<file path="config.mk">
export PLATFORM = asap7
export DESIGN_NAME = tqvp_spi_bus_master
export DESIGN_NICKNAME = d
export VERILOG_FILES = /design/src/rtl/tqvp_spi_bus_master.sv
export SDC_FILE = /design/constraint.sdc
export NUM_CORES = 1
export LEC_CHECK = 0
export ABC_AREA = 1
export BUFFER_PORTS_ARGS = -buffer_cell BUFx2_ASAP7_75t_R
export CAP_MARGIN = 20
export CORE_MARGIN = 1.5
export CORE_UTILIZATION = 60
export CORNER = TC
export DETAILED_ROUTE_END_ITERATION = 16
export PLACE_DENSITY_LB_ADDON = 0.1
export SYNTH_ARGS = -nofsm -noshare
export SYNTH_HDL_FRONTEND = slang
export SYNTH_SLANG_ARGS = --single-unit
</file>
<file path="constraint.sdc">
# times in ps, capacitances in fF
create_clock -name clk -period 620 [get_ports clk]
set_clock_uncertainty 5 [all_clocks]
set_input_delay 93 -clock clk [delete_from_list [all_inputs] [get_ports clk]]
set_output_delay 93 -clock clk [all_outputs]
set_load 2 [all_outputs]
</file>
<file path="src/rtl/tqvp_spi_bus_master.sv">
// SPI-slave to TinyQV peripheral bus bridge: an external host issues 8/16/32-bit
// peripheral reads and writes via mode-0 SPI frames, with timeout and sticky error.
module tqvp_spi_bus_master #(
    parameter int TIMEOUT = 255
) (
    input  logic        clk,
    input  logic        rst_n,
    input  logic        spi_sck,
    input  logic        spi_cs_n,
    input  logic        spi_mosi,
    output logic        spi_miso,
    output logic [5:0]  address,
    output logic [31:0] data_out,
    output logic [1:0]  data_write_n,
    output logic [1:0]  data_read_n,
    input  logic [31:0] data_in,
    input  logic        data_ready,
    output logic        busy,
    output logic        err
);
    localparam int TW = $clog2(TIMEOUT + 1);

    typedef enum logic [2:0] {IDLE, HDR, WDATA, RTURN, RDATA, DONE} frame_t;
    typedef enum logic {B_IDLE, B_REQ} bus_t;

    frame_t         state_q, state_d;
    bus_t           bstate_q, bstate_d;
    logic           sck_r, cs_r;
    logic           rise, fall, cs_fall;
    logic [5:0]     cnt_q;
    logic [14:0]    hdr_q;
    logic [15:0]    hdr_full;
    logic [6:0]     byte_q;
    logic [31:0]    wdata_q, wdata_nx;
    logic [31:0]    rd_buf_q, rd_data_q, word_src;
    logic           rd_done_q, first_q;
    logic [TW-1:0]  tmo_q;
    logic           launch, launch_wr, hdr_err;
    logic [5:0]     launch_addr;
    logic [1:0]     launch_size;
    logic           rd_miss, tmo_hit, err_set;

    function automatic logic [5:0] frame_bits(input logic [1:0] size);
        case (size)
            2'b00:   return 6'd8;
            2'b01:   return 6'd16;
            default: return 6'd32;
        endcase
    endfunction

    function automatic logic [31:0] rd_sel(input logic [1:0] size, input logic [31:0] d);
        case (size)
            2'b00:   return {24'h0, d[7:0]};
            2'b01:   return {16'h0, d[15:0]};
            default: return d;
        endcase
    endfunction

    assign rise     = spi_sck & ~sck_r;
    assign fall     = ~spi_sck & sck_r;
    assign cs_fall  = cs_r & ~spi_cs_n;
    assign hdr_full = {hdr_q, spi_mosi};
    assign busy     = (bstate_q == B_REQ);

    // Frame FSM next state and launch decode
    always_comb begin
        state_d   = state_q;
        launch    = 1'b0;
        launch_wr = 1'b0;
        hdr_err   = 1'b0;
        wdata_nx  = wdata_q;
        wdata_nx[{cnt_q[4:3], 3'b000} +: 8] = {byte_q, spi_mosi};
        if (spi_cs_n) begin
            state_d = IDLE;
        end else begin
            case (state_q)
                IDLE: if (cs_fall) state_d = HDR;
                HDR: begin
                    if (rise && cnt_q == 6'd15) begin
                        if (hdr_full[9:8] == 2'b11) begin
                            state_d = DONE;
                            hdr_err = 1'b1;
                        end else if (hdr_full[15]) begin
                            state_d = WDATA;
                        end else begin
                            state_d = RTURN;
                            launch  = 1'b1;
                        end
                    end
                end
                WDATA: begin
                    if (rise && cnt_q == frame_bits(hdr_q[9:8]) - 6'd1) begin
                        state_d   = DONE;
                        launch    = 1'b1;
                        launch_wr = 1'b1;
                    end
                end
                RTURN: if (rise && cnt_q == 6'd7) state_d = RDATA;
                RDATA: if (rise && cnt_q == frame_bits(hdr_q[9:8]) - 6'd1) state_d = DONE;
                default: ;
            endcase
        end
    end

    // A read frame launches straight from the live header; a write uses the stored one
    assign launch_addr = launch_wr ? hdr_q[5:0] : hdr_full[5:0];
    assign launch_size = launch_wr ? hdr_q[9:8] : hdr_full[9:8];

    assign word_src = first_q ? (rd_done_q ? rd_data_q : 32'hFFFF_FFFF) : rd_buf_q;
    assign rd_miss  = (state_q == RDATA) && fall && first_q && !rd_done_q;
    assign tmo_hit  = (bstate_q == B_REQ) && !data_ready && (tmo_q == TW'(TIMEOUT - 1));
    assign err_set  = hdr_err | (launch & busy) | rd_miss | tmo_hit;

    always_ff @(posedge clk or negedge rst_n) begin
        if (!rst_n) begin
            sck_r    <= 1'b0;
            cs_r     <= 1'b1;
            state_q  <= IDLE;
            cnt_q    <= '0;
            hdr_q    <= '0;
            byte_q   <= '0;
            wdata_q  <= '0;
            rd_buf_q <= '0;
            first_q  <= 1'b0;
            spi_miso <= 1'b0;
            err      <= 1'b0;
        end else begin
            sck_r   <= spi_sck;
            cs_r    <= spi_cs_n;
            state_q <= state_d;
            if (state_d != state_q) cnt_q <= '0;
            else if (rise)          cnt_q <= cnt_q + 6'd1;
            if (state_q == HDR && rise) hdr_q <= hdr_full[14:0];
            if (state_q == WDATA && rise) begin
                byte_q <= {byte_q[5:0], spi_mosi};
                if (cnt_q[2:0] == 3'd7) wdata_q <= wdata_nx;
            end else if (state_q == HDR && state_d == WDATA) begin
                wdata_q <= '0;
            end
            // Read data is frozen at the first RDATA fall so a late bus result cannot tear a byte
            if (state_q != RDATA && state_d == RDATA) begin
                first_q <= 1'b1;
            end else if (state_q == RDATA && fall) begin
                first_q <= 1'b0;
                if (first_q) rd_buf_q <= word_src;
            end
            if (state_d != RDATA)                 spi_miso <= 1'b0;
            else if (state_q == RDATA && fall)    spi_miso <= word_src[{cnt_q[4:3], ~cnt_q[2:0]}];
            if (err_set)                                  err <= 1'b1;
            else if (state_q == IDLE && state_d == HDR)   err <= 1'b0;
        end
    end

    // Bus FSM: a single outstanding request, released by data_ready or timeout
    always_comb begin
        bstate_d = bstate_q;
        case (bstate_q)
            B_IDLE:  if (launch) bstate_d = B_REQ;
            B_REQ:   if (data_ready || tmo_hit) bstate_d = B_IDLE;
            default: bstate_d = B_IDLE;
        endcase
    end

    always_ff @(posedge clk or negedge rst_n) begin
        if (!rst_n) begin
            bstate_q     <= B_IDLE;
            address      <= '0;
            data_out     <= '0;
            data_write_n <= 2'b11;
            data_read_n  <= 2'b11;
            tmo_q        <= '0;
            rd_data_q    <= '0;
            rd_done_q    <= 1'b0;
        end else begin
            bstate_q <= bstate_d;
            if (bstate_q == B_IDLE && launch) begin
                address <= launch_addr;
                tmo_q   <= '0;
                if (launch_wr) begin
                    data_out     <= wdata_nx;
                    data_write_n <= launch_size;
                end else begin
                    data_read_n <= launch_size;
                    rd_done_q   <= 1'b0;
                end
            end else if (bstate_q == B_REQ) begin
                if (data_ready) begin
                    if (data_read_n != 2'b11) begin
                        rd_data_q <= rd_sel(data_read_n, data_in);
                        rd_done_q <= 1'b1;
                    end
                    data_write_n <= 2'b11;
                    data_read_n  <= 2'b11;
                end else if (tmo_hit) begin
                    if (data_read_n != 2'b11) begin
                        rd_data_q <= 32'hFFFF_FFFF;
                        rd_done_q <= 1'b1;
                    end
                    data_write_n <= 2'b11;
                    data_read_n  <= 2'b11;
                end else begin
                    tmo_q <= tmo_q + 1'b1;
                end
            end
        end
    end

endmodule

</file>
# [After elaboration in Yosys (flattened, before gate mapping)]
# Index checks and enable logic that the tools add are counted.
[op_classes] shift=2 bitwise=14 mux=69 reduce_logical=36 magnitude_cmp=1 addsub=5 eq_ne=25
[ops] op="32-bit two-way mux" count=9
[ops] op="32-bit case mux with 2 select lines" count=1
[ops] op="6-bit two-way mux" count=7
[ops] op="32-bit bitwise mux" count=1
[ops] op="8-bit two-way mux" count=4
[ops] op="8-bit by 7-bit variable shift with 32-bit output, first input constant" count=1
[ops] op="8-bit by 7-bit indexed part select with 32-bit output" count=1
[ops] op="1-bit two-way mux" count=27
[ops] op="3-bit two-way mux" count=7
[ops] op="2-bit two-way mux" count=8
[ops] op="1-bit logical AND" count=15
[ops] op="3-bit case mux with 5 select lines" count=1
[ops] op="2-bit nonzero test" count=7
[ops] op="6-bit equality test" count=2
[ops] op="6-bit case mux with 2 select lines" count=1
[ops] op="3-bit AND reduction" count=4
[ops] op="6-bit by 1-bit subtractor with 6-bit output, second input constant" count=2
[ops] op="3-bit by 2-bit equality test with 1-bit output, second input constant" count=3
[ops] op="3-bit equality test, second input constant" count=3
[ops] op="8-bit by 1-bit adder with 8-bit output, second input constant" count=1
[ops] op="8-bit equality test, second input constant" count=1
[ops] op="5-bit negation with 7-bit output" count=1
[ops] op="6-bit by 1-bit adder with 6-bit output, second input constant" count=1
[ops] op="3-bit by 1-bit equality test with 1-bit output, second input constant" count=2
[ops] op="other kinds (22)" count=42
[totals] inputBits=38 ff_bits=184 wordCells=171 out_inout_bits=45

# [Depth between registers and ports, before layout]
# Gate-level depths: netlist of run 1.
[logic_depth] ltp_word=15 mapped_depth=13 mapped_depth_nobuf=11

# [Worst setup path before layout of run 1]
# OpenSTA, ideal clock, no wires.
[synth_path] path_kind="input -> register" start="input port data_ready" end="register rd_data_q[0]" t_arrival_ps=344.8 required_time_ps=588.3 path_stages=10 path_slack_ps=243.5 setup_time_ps=26.7 path_buffers=3 path_cell_list="BUFx3 > INVx3 > AND4x1 > AND4x1 > NOR2x1 > NOR2x1 > OAI21x1 > BUFx3 > BUFx3 > OAI21x1"
[synth_via] elab_chain_cells=5 elab_cells_between_ends=6 cone_classes="1 x mux; 5 x reduce/logical"
[synth_lines] element="start: declaration" line="17" rtl="input logic data_ready,"
[synth_lines] element="1-bit logical NOT" line="111" rtl="assign tmo_hit = (bstate_q == B_REQ) && !data_ready && (tmo_q == TW'(TIMEOUT - 1));"
[synth_lines] element="1-bit logical AND (2 in series)" line="111"
[synth_lines] element="2-bit nonzero test (no line)"
[synth_lines] element="4-bit AND reduction (no line)"
[synth_lines] element="end signal: assignment" line="189" rtl="rd_data_q <= rd_sel(data_read_n, data_in);"
[synth_lines] element="end: declaration" line="35" rtl="logic [31:0] rd_buf_q, rd_data_q, word_src;"
# Several ways; a longest one is shown, not always the timed one.
# A chain may end at the register's enable or synchronous reset.

# [Worst setup path after layout of run 1]
[layout_path] start="register cnt_q[2]" end="register data_out[5]"
[layout_via] elab_chain_cells=7 elab_cells_between_ends=12 cone_classes="2 x eq/ne; 6 x mux; 4 x reduce/logical"
[layout_lines] element="start: declaration" line="30" rtl="logic [5:0] cnt_q;"
[layout_lines] element="start signal: assignment" line="132" rtl="else if (rise) cnt_q <= cnt_q + 6'd1;"
[layout_lines] element="6-bit equality test / 6-bit by 4-bit equality test with 1-bit output (equally long branches)" line="92, 79"
[layout_lines] element="1-bit logical AND, on equally long branches" line="92, 79"
[layout_lines] element="1-bit two-way mux, on equally long branches" line="92, 79"
[layout_lines] element="1-bit case mux with 2 select lines" line="76" rtl="case (state_q)"
[layout_lines] element="1-bit two-way mux" line="73" rtl="if (spi_cs_n) begin"
[layout_lines] element="1-bit logical AND" line="176" rtl="if (bstate_q == B_IDLE && launch) begin"
[layout_lines] element="2-bit AND reduction (no line) (*)"
[layout_lines] element="end signal: assignment" line="180" rtl="data_out <= wdata_nx;"
[layout_lines] element="end: declaration" line="13" rtl="output logic [31:0] data_out,"
# Mark *: on every way between the ends. The rest lies on a longest branch, timed or not.

==> results of run 1 <==
worst paths after layout:
check | to | slack [ps]
max in group asynchronous | byte_q[4] | 445
min | sck_r | 9
min reg2reg | data_write_n[1] | 52
min in group asynchronous | rd_data_q[31] | 18
max | data_out[5] | 121
max reg2reg | data_out[5] | 121
critical path, cell delays in order, from the launching register on:
cell         delay (ps)
DFFASRHQNx1         101
INVx5                29
NAND2x2              32
NOR2x2               23
INVx3                17
NOR2x2               19
NAND2x2              45
NOR2x1               54
BUFx10               47
NAND2x1              30
OA21x2               26
power breakdown:
part	internal, W	total, W	switching, W
clock network	0.000153	0.000292	0.000139
logic	0.0000579	0.000146	0.0000878
registers	0.000268	0.000287	0.0000188
total	0.000478	0.000724	0.000246
sequential cells by signal, indices dropped and copies added, names as in the netlist, 2 cells and up:
signal        cells
address           6
byte_q            7
cnt_q             6
data_out         32
data_read_n       2
data_write_n      2
hdr_q            15
rd_buf_q         32
rd_data_q        32
state_q           3
tmo_q             8
wdata_q          32
kinds of logic (layout without fill, tap and decap cells):
logic type             count (synthesis)  count (layout)  share of synthesized area, %
flip-flops                           184             184                          43.7
other                                  1             184                        0.0274
AND/OR/NAND/NOR                      402             402                          24.1
AO/OA/AOI/OAI                        327             327                          22.3
buffers and inverters                236             299                          8.28
XOR/XNOR                              15              15                          1.51
layer usage:
layer | share of wire, % | track usage [%] | vias up
M3 | 52 | 19.7 | 516
M4 | 8.3 | 2.00 | 58
M7 | 0 | 0 | -
M2 | 38 | 22.7 | 5727
M1 | - | - | 3989
M5 | 2.1 | 1.91 | 0
M6 | 0 | 0 | 0
area by class of cell:
cell class | instances | area [um^2] | area share, %
flip-flops and latches | 184 | 69.8 | 39.0
well taps | 118 | 3.44 | 1.92
repair buffers | 97 | 7.57 | 4.23
multi-input cells | 744 | 76.5 | 42.8
inverters | 171 | 7.70 | 4.30
tie cells | 184 | 8.05 | 4.50
clock buffers | 22 | 4.33 | 2.42
clock inverters | 9 | 1.56 | 0.872
through the flow:
stage               worst slack, ps  cell area (um^2)  instances  power [W]  util, %
CTS                             127               179       1529   0.000727     69.1
finish                          121               179       1529   0.000724     69.1
global route                    110               179       1529   0.000745     69.1
global placement                126               173       1498   0.000438     66.8
detailed placement              123               173       1498   0.000439     66.8
floorplan                       243               168       1348   0.000416        -
synthesized netlist by cell type, drive strengths merged:
cell and count:
OAI21 95, AOI22 3, TIEHI 1, BUF 65, OA211 5, AOI21 71
DFFASRHQN 184, NAND2 158, INV 171, XOR2 13, AO21 100, NOR3 9
AND2 36, OAI22 2, OR3 9, AND3 57, NAND3 6, NOR2 123
AOI211 13, AND4 3, OA21 38, XNOR2 2, OR2 1
==> results.ini, run 1 <==
[sta]
hold_viol_final=0
tightest_slew_ps=241
setup_tns_ps=0
slew_viol_final=0
setup_violations=0
post-route-period-util_pct=80.5
timing.final.crit_period_ps=499
fmax_ghz=2.00
rsz0062_at_grt=no
fin_hold_ws_ps=9.45
slew_headroom_pct=24.7

[routing]
wl_m4_um=236
drt_iter0_drc=223
drt.antenna.violating_nets=0
post-route-drc-count=0
routed_wl_um=2840
vias=10300
avgRoutedWirePerCell_um=1.86
wirelength_m2_um=1070
drt_first_pass_iters=4
vias_per_cell=6.73
m3_length_um=1470

[synthesis]
synth-seq-area-share_pct=43.7
netlist_area_um2=160
synth_top_cell_by_area=DFFASRHQNx1
netlist.area_leader.share_pct=43.7
syn_area_per_cell_um2=0.137
ys_warn_count=1
synth.distinct_cells=33
yosys-top-cells-area=DFFASRHQNx1 (44%), OAI21x1 (6.9%), NAND2x1 (6.9%), NOR2x1 (6.5%), AO21x1 (5.5%)
syn_inst=1165
ys_seq_elements=184

[power]
cellLeakagePower_nw=143
irDropWorstVdd_v=0.00216
pwr_density_cell_nw_per_um2=4050

[finish]
num_antenna_cells=0
nFillCells=1406
drive_gt1_share_pct=19.1
fin_nets=1437
area_delta_synth_final_pct=12.2
final_cell_mix=DFFASRHQNx1 (184), TIEHIx1 (184), INVx1 (163), NAND2x1 (125), NOR2x1 (118)

[job]
maxCapViolCount=0

[clock_network]
post_cts.repair.setup_buffers=0
clkSinkCount=184
clock_latency_ps=87
post_cts_resized=0
max-clock-path-buffers=2
cts_root_buf=BUFx4
htreeDepth=4
cts_buffers=17
ctsHoldBuffers=0
clk_pin_slew_ps=17
cts_tree=done

[placed_design]
numPortBuffers=82
place.gp.congestion=0.548
place_hpwl_um=1980

[critical_path]
cp-start-kind=flop
cp-end-kind=flop
criticalPathCategory=flop to flop
reg2reg_depth=10
crit_fanout=62
worstPathArrival_ps=558
crit_start=cnt_q[2]
required_ps=680
r2r-start=cnt_q[2]

[global_routing]
grt_max_degree=93
grt_pass1_wl_um=4680
grt_pass1_vias=9452
grt_usage_pct=9.49
grt_overflow=0

[outcome]
outcome=complete, no violations

[die]
start_util_pct=61.6
die_x_um=19.3
pin_count=83
dieArea_um2=373
num_rows=59
coreArea_um2=259
die_height_um=19.3

[hold_path]
holdPathStages=1
hp-start=spi_sck
hold_path.class=input port to flop

(Power assumes the default switching activity.)
==> inputs of run 2 (changes only) <==
==> constraint.sdc (replaced) <==
# times in ps, capacitances in fF
create_clock -name clk -period 490 [get_ports clk]
set_clock_uncertainty 5 [all_clocks]
set_input_delay 73.5 -clock clk [delete_from_list [all_inputs] [get_ports clk]]
set_output_delay 73.5 -clock clk [all_outputs]
set_load 2 [all_outputs]
==> results.ini, run 2 (synthesis results as in run 1) <==
[routing]
post-route-drc-count=0  ; unchanged
drt_iter0_drc=278  ; +25%
drt_first_pass_iters=4  ; unchanged
vias_per_cell=6.67  ; -0.82%
drt.antenna.violating_nets=0  ; unchanged
vias=10400  ; +0.93%
routed_wl_um=2840  ; -0.18%
avgRoutedWirePerCell_um=1.82  ; -1.9%

[clock_network]
clock_latency_ps=87  ; about the same
cts_root_buf=BUFx4
htreeDepth=4  ; unchanged
cts_buffers=17  ; unchanged
max-clock-path-buffers=2  ; unchanged
clkSinkCount=184  ; unchanged
clk_pin_slew_ps=19  ; +2 ps
cts_tree=done

[sta]
fin_hold_ws_ps=-1.41  ; -10.9 ps
post-route-period-util_pct=91.0  ; +11 points
setup_tns_ps=0  ; unchanged
slew_headroom_pct=23.8  ; -0.93 points
setup_ws_ps=44.2  ; -76.8 ps
fmax_ghz=2.24  ; +12%
hold_viol_final=1  ; +1
timing.final.crit_period_ps=446  ; -53.2 ps
tightest_slew_ps=244  ; +2.96 ps
rsz0062_at_grt=no
slew_viol_final=0  ; unchanged
setup_violations=0  ; unchanged

[hold_path]
hold_path.class=input port to asynchronous set/reset pin

[placed_design]
dp_slack_ps=79.4  ; -43.5 ps
place_hpwl_um=2050  ; +3.8%
dp_cells=1511  ; +0.87%
place.gp.congestion=0.549  ; +0.20%
numPortBuffers=82  ; unchanged

[power]
cellLeakagePower_nw=146  ; +2.2%
total_power_w=0.000903  ; +25%
pwr_density_cell_nw_per_um2=4990  ; +23%
irDropWorstVdd_v=0.00267  ; +23%

[finish]
num_antenna_cells=0  ; unchanged
drive_gt1_share_pct=20.6  ; +1.5 points
fin_nets=1464  ; +1.9%
final_cell_mix=DFFASRHQNx1 (184), TIEHIx1 (184), INVx1 (163), NAND2x1 (125), NOR2x1 (118)
fin_cells=1556  ; +1.8%
area_delta_synth_final_pct=13.4
final_core_util_pct=69.9  ; +0.77 points
nFillCells=1390  ; -1.1%

[outcome]
outcome=finished with violations
violations=negative hold slack

[die]
num_rows=59  ; unchanged
start_util_pct=61.6  ; unchanged
pin_count=83  ; unchanged
die_height_um=19.3  ; unchanged
coreArea_um2=259  ; unchanged
dieArea_um2=373  ; unchanged
die_x_um=19.3  ; unchanged

[global_routing]
grt_max_degree=76  ; -18%
grt_pass1_wl_um=4670  ; -0.13%
grt_pass1_vias=9544  ; +0.97%
grt_overflow=0  ; unchanged
grt_usage_pct=9.46  ; -0.033 points

[critical_path]
crit_fanout=32  ; -48%
rrSetupSlack_ps=44  ; -77 ps
criticalPathCategory=flop to flop
worstPathArrival_ps=504  ; -54 ps
regToRegEndpoint=wdata_q[13]
required_ps=549  ; -131 ps
cp-end-kind=flop
reg2reg_depth=11  ; +1
r2r-start=state_q[0]
cp-start-kind=flop

[job]
maxCapViolCount=0  ; unchanged

## run 2: cell count changes in the layout (fill, tap and decap cells not counted)
cell / delta
INVx6: -1
BUFx6f: +2
INVx3: +3
BUFx3: +11
CKINVDCx6p67: +1
BUFx2: +14
CKINVDCx5p33: -1
BUFx10: -2
## run 2: power by group
group	internal, W	total, W	switching [W]
Clock	0.000177	0.000352	0.000175
Combinational	0.0000754	0.000186	0.000110
Sequential	0.000339	0.000365	0.0000260
## run 2: worst max-delay path, stage by stage, from the launching register on
cell and delay [ps]:
DFFASRHQNx1 80, NAND2x1 26, NOR2x1 57, NOR2x1 36, INVx1 20, OAI21x1 14, NAND2x1 19, OAI21x1 21
AOI21x1 18, BUFx6f 33, NAND2x1 31, NAND2x2 19
## run 2: worst max path at each step
| stage | start | to | cells after the start |
|---|---|---|---|
| floorplan | state_q[0] | wdata_q[21] | 12 |
| global placement | state_q[2] | wdata_q[12] | 11 |
| detailed placement | state_q[2] | wdata_q[11] | 11 |
| CTS | state_q[0] | wdata_q[13] | 11 |
| global route | state_q[0] | wdata_q[15] | 11 |
| finish | state_q[0] | wdata_q[13] | 11 |
## run 2: cell type report
class	instances	area, um^2	share of cell area [%]
clock buffer	20	3.92	2.17
clock inverter	11	1.69	0.935
inverter	171	7.70	4.26
multi-input combinational	744	76.5	42.3
sequential	184	69.8	38.6
tap	118	3.44	1.90
tie	184	8.05	4.45
timing repair buffer	124	9.84	5.44
## run 2: metrics by stage
stage / cell area [um^2] / hold slack, ps
2_1_floorplan: 168 / 41.8
3_3_place_gp: 174 / 51.8
3_5_place_dp: 174 / 52.3
4_1_cts: 180 / 0.728
5_1_grt: 181 / 0.0435
6_report: 181 / -1.41
## run 2: timing repair
| action | in CTS | in global routing |
|---|---|---|
| hold endpoints to repair | 5 | 11 |
| hold buffers | 3 | 11 |
| setup buffers | 0 | 0 |
| gates resized for setup | 0 | 0 |
## run 2: layer usage
metal / wire length [um] / vias up / share of wire (%) / track usage [%]
M5: 60 / 0 / 2.1 / 1.85
M1: - / 4043 / - / -
M6: 0 / 0 / 0 / 0
M3: 1440 / 534 / 51 / 19.5
M4: 238 / 57 / 8.4 / 1.84
M2: 1100 / 5752 / 39 / 23.0
M7: 0 / - / 0 / 0
==> inputs of run 3 (changes only) <==
--- a/config.mk
+++ b/config.mk
@@ -5,13 +5,12 @@
 export SDC_FILE = /design/constraint.sdc
 export NUM_CORES = 1
 export LEC_CHECK = 0
-export ABC_AREA = 1
-export BUFFER_PORTS_ARGS = -buffer_cell BUFx2_ASAP7_75t_R
 export CAP_MARGIN = 20
 export CORE_MARGIN = 1.5
 export CORE_UTILIZATION = 60
 export CORNER = TC
 export DETAILED_ROUTE_END_ITERATION = 16
+export DONT_BUFFER_PORTS = 1
 export PLACE_DENSITY_LB_ADDON = 0.1
 export SYNTH_ARGS = -nofsm -noshare
 export SYNTH_HDL_FRONTEND = slang
==> results.ini, run 3 <==
[outcome]
outcome=complete, no violations

[synthesis]
synth_flop_cell=DFFASRHQNx1
netlist_area_um2=144  ; -9.9%
netlist.area_leader.share_pct=48.5  ; +4.8 points
ys_seq_elements=184  ; unchanged
netlist_top_cells_count=DFFASRHQNx1 (184), INVx1 (124), AND3x1 (109), AOI21x1 (104), BUFx2 (70)
synth-seq-area-share_pct=48.5  ; +4.8 points
synthArstFlopShare_pct=100  ; unchanged
synth_top_cell_by_area=DFFASRHQNx1
syn_area_per_cell_um2=0.145  ; +6.0%
synth.distinct_cells=32  ; -3.0%
synth_most_common_cell=DFFASRHQNx1
syn_inst=990  ; -15%
ys_warn_count=1  ; unchanged
yosys-top-cells-area=DFFASRHQNx1 (49%), AOI21x1 (8.4%), AND3x1 (6.6%), AO21x1 (4.1%), INVx1 (3.8%)

[global_routing]
grt_max_degree=185  ; +140%
grt_overflow=0  ; unchanged
grt_pass1_wl_um=4440  ; -4.8%
grt_pass1_vias=8591  ; -10%
grt_usage_pct=9.75  ; +0.30 points

[job]
maxCapViolCount=0  ; unchanged

[die]
die_height_um=18.5  ; -4.3%
start_util_pct=61.5  ; -0.077 points
dieArea_um2=341  ; -8.4%
pin_count=83  ; unchanged
die_x_um=18.5  ; -4.3%
num_rows=56  ; -5.1%
coreArea_um2=234  ; -9.8%

[critical_path]
reg2reg_depth=7  ; -4
r2r-start=cnt_q[3]
required_ps=561  ; +13 ps
criticalPathCategory=flop to flop
crit_fanout=20  ; -38%
cp-start-kind=flop
rrSetupSlack_ps=73  ; +29 ps
worstPathArrival_ps=488  ; -16 ps
crit_start=cnt_q[3]
regToRegEndpoint=wdata_q[30]
cp-end-kind=flop

[sta]
slew_viol_final=0  ; unchanged
setup_ws_ps=73.4  ; +29.1 ps
hold_viol_final=0  ; -1
slew_headroom_pct=44.2  ; +20 points
setup_violations=0  ; unchanged
fmax_ghz=2.40  ; +7.0%
fin_hold_ws_ps=4.05  ; +5.46 ps
timing.final.crit_period_ps=417  ; -29.1 ps
post-route-period-util_pct=85.0  ; -5.9 points
tightest_slew_ps=179  ; -65.1 ps
rsz0062_at_grt=no
setup_tns_ps=0  ; unchanged

[routing]
vias_per_cell=7.46  ; +12%
wl_m4_um=281  ; +18%
drt_first_pass_iters=4  ; unchanged
wirelength_m2_um=1010  ; -8.9%
post-route-drc-count=0  ; unchanged
vias=9734  ; -6.3%
routed_wl_um=2770  ; -2.4%
avgRoutedWirePerCell_um=2.12  ; +16%
m3_length_um=1440  ; -0.14%
drt_iter0_drc=268  ; -3.6%
routed.top_layer=M5
drt.antenna.violating_nets=0  ; unchanged

[power]
irDropWorstVdd_v=0.00222  ; -17%
cellLeakagePower_nw=130  ; -11%
pwr_density_cell_nw_per_um2=5380  ; +7.7%

[finish]
fin_area_um2=161  ; -11%
num_antenna_cells=0  ; unchanged
final_cell_mix=DFFASRHQNx1 (184), TIEHIx1 (184), INVx1 (123), AND3x1 (109), AOI21x1 (104)
fin_nets=1218  ; -17%
area_delta_synth_final_pct=12.3
final_core_util_pct=69.1  ; -0.79 points
nFillCells=1260  ; -9.4%
drive_gt1_share_pct=18.9  ; -1.6 points

[placed_design]
place.gp.congestion=0.559  ; +1.8%
post_dp_cell_area_um2=151  ; -13%
dp_slack_ps=81.5  ; +2.16 ps
place_hpwl_um=1910  ; -7.0%
numPortBuffers=0  ; -100%

[clock_network]
htreeDepth=4  ; unchanged
cts_buffers=17  ; unchanged
cts_root_buf=BUFx4
clk_pin_slew_ps=21  ; +2 ps
clkSinkCount=184  ; unchanged
max-clock-path-buffers=2  ; unchanged
clock_latency_ps=92  ; +4 ps
post_cts.repair.setup_buffers=0  ; unchanged
cts_tree=done

[hold_path]
hold_path.class=input port to asynchronous set/reset pin

## run 3: cell count changes after synthesis, moves of 22 or more
cell / previous run / this run
NOR2x1: 118 / 29
OAI21x1: 95 / 13
NAND2x1: 125 / 45
AND3x1: 57 / 109
INVx1: 163 / 124
AO21x1: 100 / 67
AOI21x1: 71 / 104
NAND2x2: 33 / 0
OA211x2: 5 / 36
BUFx2: 46 / 70
OAI22x1: 2 / 24
## run 3: layout make-up
| cell class | instances | area (um^2) | share of cell area (%) |
|---|---|---|---|
| clock buffer | 20 | 3.92 | 2.43 |
| clock inverter | 12 | 2.33 | 1.45 |
| inverter | 124 | 5.44 | 3.37 |
| multi-input combinational | 608 | 62.9 | 39.0 |
| sequential | 184 | 69.8 | 43.2 |
| tap | 112 | 3.27 | 2.02 |
| tie | 184 | 8.05 | 4.99 |
| timing repair buffer | 61 | 5.60 | 3.47 |
## run 3: worst max-delay path, stage by stage, from the launching register on
cell and delay [ps]:
DFFASRHQNx1 100, INVx1 55, AND2x2 58, AO21x1 27, AND4x1 37, AND4x2 48
OAI22x1 30, AO32x1 45
## run 3: timing repair
action | in CTS | in global routing
endpoints found under the setup margin | 0 | 0
endpoints found under the hold margin | 223 | 40
hold buffers | 17 | 28
## run 3: cell families (layout without fill, tap and decap cells)
kind of cell | count (synthesis) | in the layout | synth area share [%]
buffers and inverters | 197 | 217 | 7.61
AO/OA/AOI/OAI | 320 | 320 | 25.5
flip-flops | 184 | 184 | 48.5
AND/OR/NAND/NOR | 281 | 281 | 17.5
XOR/XNOR | 7 | 7 | 0.781
other | 1 | 184 | 0.0304
## run 3: per-layer routing
| layer | track usage [%] | up-vias |
|---|---|---|
| M5 | 1.78 | 0 |
| M6 | 0 | 0 |
| M4 | 2.44 | 57 |
| M1 | - | 3627 |
| M7 | 0 | - |
| M2 | 23.6 | 5458 |
| M3 | 19.9 | 592 |
## run 3: per-stage QoR
step	power (W)	cells
floorplan	0.000486	1173
global placement	0.000494	1226
detailed placement	0.000495	1226
CTS	0.000864	1275
global route	0.000890	1305
finish	0.000867	1305
## run 3: worst max-delay path by stage
stage / end / slack (ps) / depth (start not counted)
2_1_floorplan: data_out[16] / 119 / 7
3_3_place_gp: wdata_q[28] / 89 / 7
3_5_place_dp: tmo_q[1] / 82 / 8
4_1_cts: tmo_q[1] / 79 / 8
5_1_grt: wdata_q[28] / 57 / 7
6_report: wdata_q[30] / 73 / 7
## run 3: where the power goes
part,internal (W),switching (W)
logic,0.0000499,0.0000613
registers,0.000375,0.0000184
clock network,0.000181,0.000182
